--- config.mk ---
export PLATFORM = asap7
export DESIGN_NAME = out_mem_reader
export DESIGN_NICKNAME = d
export VERILOG_FILES = /design/src/rtl/out_mem_reader.sv
export SDC_FILE = /design/constraint.sdc
export NUM_CORES = 1
export LEC_CHECK = 0
export BUFFER_PORTS_ARGS = -buffer_cell BUFx2_ASAP7_75t_R
export CAP_MARGIN = 20
export CORE_MARGIN = 1.2
export CORE_UTILIZATION = 25
export CORNER = BC
export CTS_CLUSTER_SIZE = 30
export DETAILED_ROUTE_END_ITERATION = 6
export MAX_ROUTING_LAYER = M5
export PLACE_DENSITY = 0.51
export SYNTH_ARGS = -nofsm -noshare
export SYNTH_HDL_FRONTEND = slang
export SYNTH_SLANG_ARGS = --single-unit
--- constraint.sdc ---
# times in ps, capacitances in fF
create_clock -name CLK -period 525 [get_ports CLK]
set_clock_uncertainty 5 [all_clocks]
set_input_delay 105 -clock CLK [delete_from_list [all_inputs] [get_ports CLK]]
set_output_delay 105 -clock CLK [all_outputs]
set_load 1 [all_outputs]
--- src/rtl/out_mem_reader.sv ---
// out_mem_reader: drains the T x M result matrix from OUT_MEM onto a valid/ready stream, row-major, two words per row.
// Define OUT_MEM_PAD_CHECK_EN to add a sticky PAD_ERR flag for nonzero lanes in columns beyond the latched M.
// state | meaning
// IDLE  | waiting for START
// READ  | issuing reads 0..W-1 while FIFO credit allows
// DRAIN | last read issued; waiting for FIFO and read pipe to empty
module out_mem_reader #(
    parameter int DW         = 64,
    parameter int AW         = 4,
    parameter int FIFO_DEPTH = 2
) (
    input  logic          CLK,
    input  logic          RST,
    input  logic          START,
    input  logic [11:0]   MNT,
    output logic          EN_O,
    output logic          RW_O,
    output logic [AW-1:0] ADDR_O,
    input  logic [DW-1:0] RDATA_O,
    output logic [DW-1:0] DOUT,
    output logic          DVALID,
    input  logic          DREADY,
    output logic          DLAST,
    output logic          BUSY,
`ifdef OUT_MEM_PAD_CHECK_EN
    output logic          PAD_ERR,
`endif
    output logic          DONE
);

    localparam int CW = $clog2(FIFO_DEPTH + 1);
    localparam int PW = (FIFO_DEPTH > 1) ? $clog2(FIFO_DEPTH) : 1;

    typedef enum logic [1:0] {IDLE, READ, DRAIN} state_t;

    state_t                  state_q, state_d;
    logic [3:0]              m_q, m_d;
    logic [4:0]              w_q, w_d;
    logic [4:0]              issue_q, issue_d;
    logic [4:0]              pend_addr_q, pend_addr_d;
    logic                    pend_q, pend_d;
    logic                    bad_q, bad_d;
    logic [DW-1:0]           mem_q [FIFO_DEPTH];
    logic [DW-1:0]           mem_d [FIFO_DEPTH];
    logic [FIFO_DEPTH-1:0]   last_q, last_d;
    logic [PW-1:0]           wr_q, wr_d, rd_q, rd_d;
    logic [CW-1:0]           cnt_q, cnt_d;
    logic                    issue, push, pop, start_ok, start_acc, drain_done;
    logic                    unused_ok;

    function automatic logic [PW-1:0] ptr_inc(input logic [PW-1:0] p);
        return (p == PW'(FIFO_DEPTH - 1)) ? '0 : p + 1'b1;
    endfunction

    always_comb begin
        state_d     = state_q;
        m_d         = m_q;
        w_d         = w_q;
        issue_d     = issue_q;
        bad_d       = 1'b0;
        issue       = 1'b0;
        drain_done  = 1'b0;
        start_ok    = (MNT[3:0] != 4'd0) && (MNT[3:0] <= 4'd8);
        start_acc   = 1'b0;
        push        = pend_q;
        pop         = (cnt_q != '0) && DREADY;

        case (state_q)
            IDLE: begin
                if (START) begin
                    if (start_ok) begin
                        start_acc = 1'b1;
                        m_d       = MNT[11:8];
                        w_d       = {MNT[3:0], 1'b0};
                        issue_d   = '0;
                        state_d   = READ;
                    end else begin
                        bad_d = 1'b1;
                    end
                end
            end
            READ: begin
                // Credit counts the word still on its way back from the SRAM.
                if ((int'(cnt_q) + int'(pend_q)) < FIFO_DEPTH) begin
                    issue   = 1'b1;
                    issue_d = issue_q + 5'd1;
                    if (issue_q == w_q - 5'd1) state_d = DRAIN;
                end
            end
            DRAIN: begin
                if ((cnt_q == '0) && !pend_q) begin
                    drain_done = 1'b1;
                    state_d    = IDLE;
                end
            end
            default: state_d = IDLE;
        endcase

        pend_d      = issue;
        pend_addr_d = issue ? issue_q : pend_addr_q;

        mem_d  = mem_q;
        last_d = last_q;
        wr_d   = wr_q;
        rd_d   = rd_q;
        if (push) begin
            mem_d[wr_q]  = RDATA_O;
            last_d[wr_q] = (pend_addr_q == w_q - 5'd1);
            wr_d         = ptr_inc(wr_q);
        end
        if (pop) rd_d = ptr_inc(rd_q);
        cnt_d = cnt_q + CW'(push) - CW'(pop);
    end

    always_ff @(posedge CLK) begin
        if (RST) begin
            state_q     <= IDLE;
            m_q         <= '0;
            w_q         <= '0;
            issue_q     <= '0;
            pend_addr_q <= '0;
            pend_q      <= 1'b0;
            bad_q       <= 1'b0;
            mem_q       <= '{default: '0};
            last_q      <= '0;
            wr_q        <= '0;
            rd_q        <= '0;
            cnt_q       <= '0;
        end else begin
            state_q     <= state_d;
            m_q         <= m_d;
            w_q         <= w_d;
            issue_q     <= issue_d;
            pend_addr_q <= pend_addr_d;
            pend_q      <= pend_d;
            bad_q       <= bad_d;
            mem_q       <= mem_d;
            last_q      <= last_d;
            wr_q        <= wr_d;
            rd_q        <= rd_d;
            cnt_q       <= cnt_d;
        end
    end

    assign EN_O      = issue;
    assign RW_O      = 1'b0;
    assign ADDR_O    = issue ? AW'(issue_q) : '0;
    assign DVALID    = (cnt_q != '0);
    assign DOUT      = DVALID ? mem_q[rd_q] : '0;
    assign DLAST     = DVALID && last_q[rd_q];
    assign BUSY      = (state_q != IDLE);
    assign DONE      = drain_done || bad_q;
    assign unused_ok = ^{MNT[7:4], m_q};

`ifdef OUT_MEM_PAD_CHECK_EN
    logic pad_q, pad_d;

    // Column of lane k is 4*(addr%2)+k+1; any nonzero lane past M is padding that should have been zero.
    always_comb begin
        pad_d = pad_q;
        if (start_acc) pad_d = 1'b0;
        if (push) begin
            for (int k = 0; k < 4; k++) begin
                if ((RDATA_O[DW-1-16*k -: 16] != 16'd0) &&
                    ((4 * int'(pend_addr_q[0]) + k + 1) > int'(m_q)))
                    pad_d = 1'b1;
            end
        end
    end

    always_ff @(posedge CLK) begin
        if (RST) pad_q <= 1'b0;
        else     pad_q <= pad_d;
    end

    assign PAD_ERR = pad_q;
`endif

endmodule

==> out/qor.yml, run 1 <==
synth:
  synthCells: 725
  synth_flop_cell: "DFFHQNx1"
  synth.cells.most_frequent: "DFFHQNx1 (152), NAND2x1 (138), OA211x2 (137)"
  yosys-top-cells-area: "DFFHQNx1 (45%), OA211x2 (16%), NAND2x1 (12%)"
  synth-seq-cells: 152
  yosysMostFrequentCell: "DFFHQNx1"
  syn_area_um2: 99.6
  syn_area_per_cell_um2: 0.137
  synth_nets: 805
  synth_top_area_share_pct: 44.5
  synth_cell_types: 34
  synth_top_area_cell: "DFFHQNx1"
  ys_seq_area_share_pct: 44.5
  yosysWarnings: 1
  synthArstFlopShare_pct: 0
cts:
  cts_tree: "done"
  clock-sinks: 152
  insertion_delay_ps: 65
  clk_pin_slew_ps: 14
  postCtsHoldBufs: 0
  clockRootBuffer: "BUFx4"
  cts_buffer_depth: 2
  cts-buffers-inserted: 17
  postCtsSetupBuffers: 0
  ctsResizeCount: 0
  cts_htree_levels: 4
timing:
  final-setup-viol-count: 0
  fmax_ghz: 2.60
  min_period_ps: 384
  hold_viol: 0
  final_max_slew_viol_count: 0
  period_share_pct: 73.2
  worstMarginPinSlew_ps: 205
  grt_setup_unrepaired: "no"
  fin_tns_setup_ps: 0
  slew_headroom_pct: 35.8
  setup_slack_ps: 141
global_routing:
  grt_pass1_wl_um: 3540
  grt_usage_pct: 7.32
  overflow: 0
  grt_pass1_vias: 6425
  grt_max_degree: 66
routing:
  top_layer: "M5"
  wl_m3_um: 1070
  dr.first_iter.drc_count: 147
  wl_m2_um: 1010
  num_vias: 6749
  drc_errors: 0
  wl_m4_um: 162
  viasPerCell: 6.82
  wire_per_inst_um: 2.34
  drt-total-wl_um: 2320
  ant_nets: 0
  drtPass1Iterations: 4
die:
  core_area_um2: 392
  die_x_um: 22.4
  die_h_um: 22.4
  dieArea_um2: 500
  initial_core_util_pct: 25.4
  row_count: 73
  pin_count: 154
worst_setup_path:
  crit_path_start_kind: "register"
  critPathKind: "reg -> out"
  cp_cell_sequence: "BUFx6f, NAND2x1, OA211x2, BUFx2"
  critPathMaxFanout: 62
  slowest_delay_ps: 94
  worst-endpoint-required_ps: 415
  slowest_stage: "DFFHQNx3"
  cp-end-kind: "primary output"
  crit_arrival_ps: 274
placed_design:
  preCtsSetupSlack_ps: 185
  dpl-instance-area_um2: 110
  io_buffers: 144
  gp_congestion: 0.540
  hpwl_um: 1470
  numPlacedInstances: 958
outcome:
  outcome: "complete, no violations"
power:
  p_leak_uw: 0.0737
  ir_drop_v: 0.00212
  p_per_area_nw_per_um2: 8920
  finalPower_uw: 1030
layout:
  final_cell_area_um2: 116
  diodes: 0
  fin_nets: 911
  fin_cells: 989
  area_delta_synth_final_pct: 16.1
  drive_above_1_share_pct: 43.1
run:
  max_cap_violations: 0
worst_hold_path:
  hold_path.class: "reg -> reg"
routing by layer:
| layer | track usage [%] | vias up |
|---|---|---|
| M5 | 2.00 | 0 |
| M2 | 12.8 | 3654 |
| M3 | 10.7 | 303 |
| M7 | - | - |
| M6 | - | 0 |
| M1 | - | 2701 |
| M4 | 2.05 | 91 |
flip-flops by register name, indices dropped and copies added (netlist names):
| name | count |
|---|---|
| mem_q | 128 |
| cnt_q | 2 |
| wr_q | 1 |
| pend_q | 1 |
| issue_q | 5 |
| last_q | 2 |
| state_q | 2 |
| pend_addr_q | 5 |
| bad_q | 1 |
| rd_q | 1 |
| w_q | 4 |
worst max-delay path, delay by kind of cell (launching register included):
kind,cells,cell delay (ps)
flops,1,94
buf+inv,2,59
compound gates,1,21
simple gates,1,18
kinds of logic after synthesis:
logic type / count (synthesis) / synth area share [%]
AOI/OAI and AO/OA: 228 / 27.6
xor gates and xnor gates: 15 / 2.46
adders and majority gates: 1 / 0.132
buffers and inverters: 151 / 9.40
DFF: 152 / 44.5
other: 1 / 0.0439
and+or+nand+nor: 177 / 15.8
path summary, 6_finish.rpt:
| kind | from | to | slack, ps | cells past startpoint |
|---|---|---|---|---|
| setup / recovery | rd_q$_SDFFE_PP0P_ | DOUT[50] | 141 | 4 |
| hold / removal | last_q[1]$_SDFFE_PP0P_ | last_q[1]$_SDFFE_PP0P_ | 31 | 1 |
| setup reg to reg | pend_q$_SDFF_PP0_ | mem_q[96]$_SDFFE_PP0P_ | 261 | 5 |
| hold reg to reg | last_q[1]$_SDFFE_PP0P_ | last_q[1]$_SDFFE_PP0P_ | 31 | 1 |
power by group:
part           total [uW]  leakage [uW]  internal [uW]  switching, uW
logic                 116        0.0439           61.6           54.6
registers             483        0.0250            464           18.3
clock network         432       0.00475            236            197
total                1030        0.0737            761            270
cell type report:
type | instances | area (um^2)
Timing Repair Buffer | 156 | 11.8
Inverter | 82 | 3.62
Tie cell | 1 | 0.0437
Clock inverter | 11 | 1.47
Fill cell | 1788 | 276
Multi-Input combinational cell | 421 | 45.9
Clock buffer | 20 | 4.11
Tap cell | 146 | 4.26
Sequential cell | 152 | 44.4
layout by cell type, fill, tap and decap left out, drive strengths merged:
cell and count:
AND4 2, NAND2 138, CKINVDC 2, AO22 64, OA21 9, OAI21 5
OA31 1, INV 91, AND2 5, TIELO 1, AND3 6, NOR2 9
AOI211 2, MAJ 1, DFFHQN 152, OR3 12, OAI22 2, OR4 2
AOI21 3, OR2 2, NAND3 1, BUF 176, XOR2 3, OA211 137
XNOR2 12, AO21 5
per-stage QoR:
stage                     hold slack (ps)  util, %
after floorplan                      29.3        -
after global placement               30.4     28.1
after detailed placement             31.0     28.1
after CTS                            31.2     29.5
after global routing                 32.2     29.5
final                                31.2     29.5
No activity file was read; power rests on OpenSTA's default activity.
==> inputs of run 2 (changes only) <==
Settings changed: PLACE_DENSITY 0.51 to 0.53.
Clock period 525 ps to 330 ps, I/O delays scaled along.
==> run 2 against run 1 <==
Against the previous run: non-clock buffer count increased by 10; combinational power increased by 64%; wire length about the same; largest cell class unchanged.
==> out/qor.yml, run 2 (synthesis gave the netlist of run 1 again) <==
outcome:
  outcome: "complete, no violations"
worst_setup_path:
  rr_worst_depth: 6
  critPathMaxFanout: 41
  crit_arrival_ps: 241
  crit_path_start_kind: "register"
  cp-end-kind: "primary output"
  critPathKind: "reg -> out"
  worst-endpoint-required_ps: 259
die:
  row_count: 73
  core_area_um2: 392
  die_h_um: 22.4
  die_x_um: 22.4
  dieArea_um2: 500
  pin_count: 154
  initial_core_util_pct: 25.4
cts:
  clock-sinks: 152
  cts_tree: "done"
  cts_htree_levels: 4
  cts_buffer_depth: 2
  clockRootBuffer: "BUFx4"
  insertion_delay_ps: 64
  cts-buffers-inserted: 17
  ctsResizeCount: 0
  clk_pin_slew_ps: 13
placed_design:
  io_buffers: 144
  gp_congestion: 0.545
  hpwl_um: 1500
run:
  max_cap_violations: 0
global_routing:
  grt_max_degree: 55
  grt_usage_pct: 7.43
  grt_pass1_vias: 6439
  grt_pass1_wl_um: 3610
  overflow: 0
layout:
  multi_input_area_um2: 45.9
  diodes: 0
  top_register: "mem_q"
  fillers: 1831
  layout_common_cells: "DFFHQNx1 (151), BUFx2 (144), NAND2x1 (137), OA211x2 (137), INVx1 (80)"
  regArea_um2: 44.4
  largest_reg_flops: 128
  fin_nets: 921
  drive_above_1_share_pct: 43.8
  final_common_cell: "DFFHQNx1"
  area_delta_synth_final_pct: 18.1
  reg.largest.list: "mem_q: 128 flops, issue_q: 5 flops, pend_addr_q: 5 flops"
worst_hold_path:
  hold_path.class: "in -> reg"
  min_path_cells: 2
timing:
  period_share_pct: 94.6
  fin_tns_setup_ps: 0
  fmax_ghz: 3.20
  min_period_ps: 312
  final-setup-viol-count: 0
  whs_ps: 8.04
  slew_headroom_pct: 69.9
  hold_viol: 0
  grt_setup_unrepaired: "no"
  final_max_slew_viol_count: 0
  worstMarginPinSlew_ps: 96.3
routing:
  viasPerCell: 6.89
  dr.first_iter.drc_count: 134
  drtPass1Iterations: 3
  drt-total-wl_um: 2320
  ant_nets: 0
  wire_per_inst_um: 2.32
  drc_errors: 0
  num_vias: 6887
power:
  p_leak_uw: 0.0769
  ir_drop_v: 0.00479
  p_per_area_nw_per_um2: 15100
[run 2: cell count changes in the layout (fill, tap and decap cells not counted), moves of 2 or more]
cell	change
BUFx24	+3
BUFx3	+6
BUFx6f	+4
INVx5	-2
INVx6	+2
[run 2: cell type report]
| class | count | area share [%] |
|---|---|---|
| Clock buffer | 24 | 4.85 |
| Clock inverter | 8 | 0.645 |
| Inverter | 82 | 3.08 |
| Multi-Input combinational cell | 421 | 39.0 |
| Sequential cell | 152 | 37.7 |
| Tap cell | 146 | 3.62 |
| Tie cell | 1 | 0.0372 |
| Timing Repair Buffer | 166 | 11.0 |
[run 2: path summary, 6_finish.rpt]
check / from / slack (ps) / to
min reg2reg: last_q[1]$_SDFFE_PP0P_ / 31 / last_q[1]$_SDFFE_PP0P_
max reg2reg: pend_q$_SDFF_PP0_ / 106 / issue_q[4]$_SDFFE_PP0P_
max: cnt_q[1]$_SDFF_PP0_ / 18 / DOUT[32]
min: START / 8 / bad_q$_SDFF_PP0_
[run 2: timing repair]
action                     4_1_cts  5_1_grt
setup endpoints to repair        0        3
hold buffers                     0        0
setup buffers                    0        4
[run 2: layer usage]
layer,track usage (%),wire length [um],up-vias
M1,-,-,2723
M2,14.0,1080,3785
M3,9.95,998,292
M4,2.24,154,87
M5,1.96,87,0
M6,-,0,0
M7,-,0,-
[run 2: where the power goes]
part	leakage, uW	internal [uW]	total [uW]	switching (uW)
registers	0.0250	739	764	25.8
logic	0.0457	98.5	190	91.6
clock network	0.00616	512	824	312
total	0.0769	1350	1780	430
[run 2: through the flow]
| stage | std cells | area, um^2 | setup slack (ps) | power (uW) | utilization (%) |
|---|---|---|---|---|---|
| after CTS | 996 | 117 | 12.0 | 1800 | 29.9 |
| after global routing | 1000 | 118 | 3.42 | 1830 | 30.0 |
| final | 1000 | 118 | 17.9 | 1780 | 30.0 |
| after global placement | 964 | 111 | 84.3 | 977 | 28.2 |
| after detailed placement | 964 | 111 | 85.9 | 977 | 28.2 |
| after floorplan | 725 | 99.6 | 120 | 939 | - |
[run 2: critical path: stages, from the launching register on]
cell and delay, ps:
DFFHQNx1 55, NAND2x1 12, BUFx3 30, OA211x2 47, BUFx2 15
==> inputs of run 3 (changes only) <==
Settings changed: BUFFER_PORTS_ARGS -buffer_cell BUFx2_ASAP7_75t_R to not set, DONT_BUFFER_PORTS set to 1, PLACE_DENSITY 0.53 to 0.49.
==> run 3 against run 2 <==
Against the previous run: power fell by 4.4%; non-clock buffer count fell by 39; via count fell by 1.4%; sequential power barely moved; critical path depth fell by 1; sequential cell count did not move; first-iteration DRC count fell by 18%; die area did not move; setup slack improved by 14 ps; final cell count fell by 3.9%; sequential share of layout area rose by 0.88 points; global-route usage barely moved; critical path type unchanged; largest cell class unchanged.
==> out/qor.yml, run 3 (synthesis gave the netlist of run 1 again) <==
cts:
  clk_pin_slew_ps: 14
  ctsResizeCount: 0
  cts_htree_levels: 4
  cts_buffer_depth: 2
  cts_tree: "done"
  cts-buffers-inserted: 17
  clock-sinks: 152
  clockRootBuffer: "BUFx4"
  insertion_delay_ps: 69
timing:
  grt_setup_unrepaired: "no"
  min_period_ps: 299
  hold_viol: 0
  final_max_slew_viol_count: 0
  whs_ps: 5.62
  final-setup-viol-count: 0
  fin_tns_setup_ps: 0
  period_share_pct: 90.5
  worstMarginPinSlew_ps: 156
  slew_headroom_pct: 51.2
  fmax_ghz: 3.35
layout:
  layout_common_cells: "DFFHQNx1 (151), NAND2x1 (137), OA211x2 (137), BUFx2 (107), INVx1 (80)"
  final_common_cell: "DFFHQNx1"
  regArea_um2: 44.4
  top_register: "mem_q"
  fillers: 1737
  reg.largest.list: "mem_q: 128 flops, issue_q: 5 flops, pend_addr_q: 5 flops"
  drive_above_1_share_pct: 41.1
  fin_nets: 882
  fin_cells: 961
  multi_input_area_um2: 45.9
  diodes: 0
  area_delta_synth_final_pct: 15.4
  largest_reg_flops: 128
power:
  ir_drop_v: 0.00421
  p_leak_uw: 0.0724
  p_per_area_nw_per_um2: 14800
global_routing:
  grt_usage_pct: 7.44
  grt_pass1_wl_um: 3510
  grt_pass1_vias: 6062
  overflow: 0
  grt_max_degree: 83
die:
  core_area_um2: 392
  dieArea_um2: 500
  row_count: 73
  pin_count: 154
  initial_core_util_pct: 25.4
  die_h_um: 22.4
  die_x_um: 22.4
worst_setup_path:
  slowest_delay_ps: 58
  startpoint: "pend_q$_SDFF_PP0_"
  cp-endpoint: "EN_O"
  critPathMaxFanout: 10
  r2r-end: "mem_q[94]$_SDFFE_PP0P_"
  crit_arrival_ps: 228
  critPathKind: "reg -> out"
  worst-endpoint-required_ps: 259
  path_buf_inv: 1
  cp.depth: 3
  crit_path_start_kind: "register"
  rrSetupSlack_ps: 98
  critPathTopFamily: "simple AND/OR/NAND/NOR gates"
  slowest_stage: "OR4x1"
  cp-end-kind: "primary output"
  rr_worst_depth: 5
  r2r_start: "pend_q$_SDFF_PP0_"
  cp_cell_sequence: "NOR2x1, OR4x1, INVx2"
routing:
  num_vias: 6794
  dr.first_iter.drc_count: 110
  drt-total-wl_um: 2390
  ant_nets: 0
  drc_errors: 0
  drtPass1Iterations: 4
  viasPerCell: 7.07
  wire_per_inst_um: 2.48
run:
  max_cap_violations: 0
placed_design:
  hpwl_um: 1450
  io_buffers: 0
  numPlacedInstances: 819
  gp_congestion: 0.540
outcome:
  outcome: "complete, no violations"
worst_hold_path:
  hp-start: "DREADY"
  hold_path.class: "in -> reg"
run 3: report_power, final:
group	internal (uW)	switching [uW]	total [uW]
Combinational	102	91.7	193
Sequential	738	25.6	764
Clock	403	340	743
run 3: worst reg2reg max path, stage by stage, from the launching register on:
cell and delay (ps):
DFFHQNx1 56, INVx1 29, NAND2x2 52, BUFx3 43, NAND2x1 11, OA211x2 26
run 3: per-layer routing:
metal | wire [um] | global-route usage (%)
M7 | 0 | -
M6 | 0 | -
M5 | 91 | 2.14
M4 | 217 | 2.98
M3 | 1050 | 10.3
M2 | 1030 | 12.9
run 3: area by class of cell:
class	count	area share (%)
clock buffers	19	3.69
clock inverters	13	2.11
inverters	82	3.15
multi-input cells	421	39.9
flip-flops and latches	152	38.6
well taps	146	3.71
tie cells	1	0.0381
repair buffers	127	8.77
run 3: how the worst min path moves through the flow:
stage                                   end  slack, ps  cells after the start
floorplan            last_q[1]$_SDFFE_PP0P_         29                      1
global placement     last_q[1]$_SDFFE_PP0P_         30                      1
detailed placement   last_q[1]$_SDFFE_PP0P_         30                      1
CTS                 mem_q[100]$_SDFFE_PP0P_        0.1                      1
global route         mem_q[88]$_SDFFE_PP0P_        0.1                      1
finish                  cnt_q[1]$_SDFF_PP0_          6                      2
run 3: what timing repair did:
action | CTS | global route
hold buffers | 71 | 36
setup buffers | 0 | 3
hold endpoints to repair | 116 | 36
setup endpoints to repair | 0 | 17
run 3: stage by stage:
step                total power, uW  cell area [um^2]  setup slack, ps  util, %
CTS                            1710               112             19.0     28.6
global route                   1750               115             18.3     29.3
detailed placement              947               100             92.0     25.6
floorplan                       939              99.6              120        -
global placement                947               100             91.5     25.6
finish                         1700               115             31.5     29.3
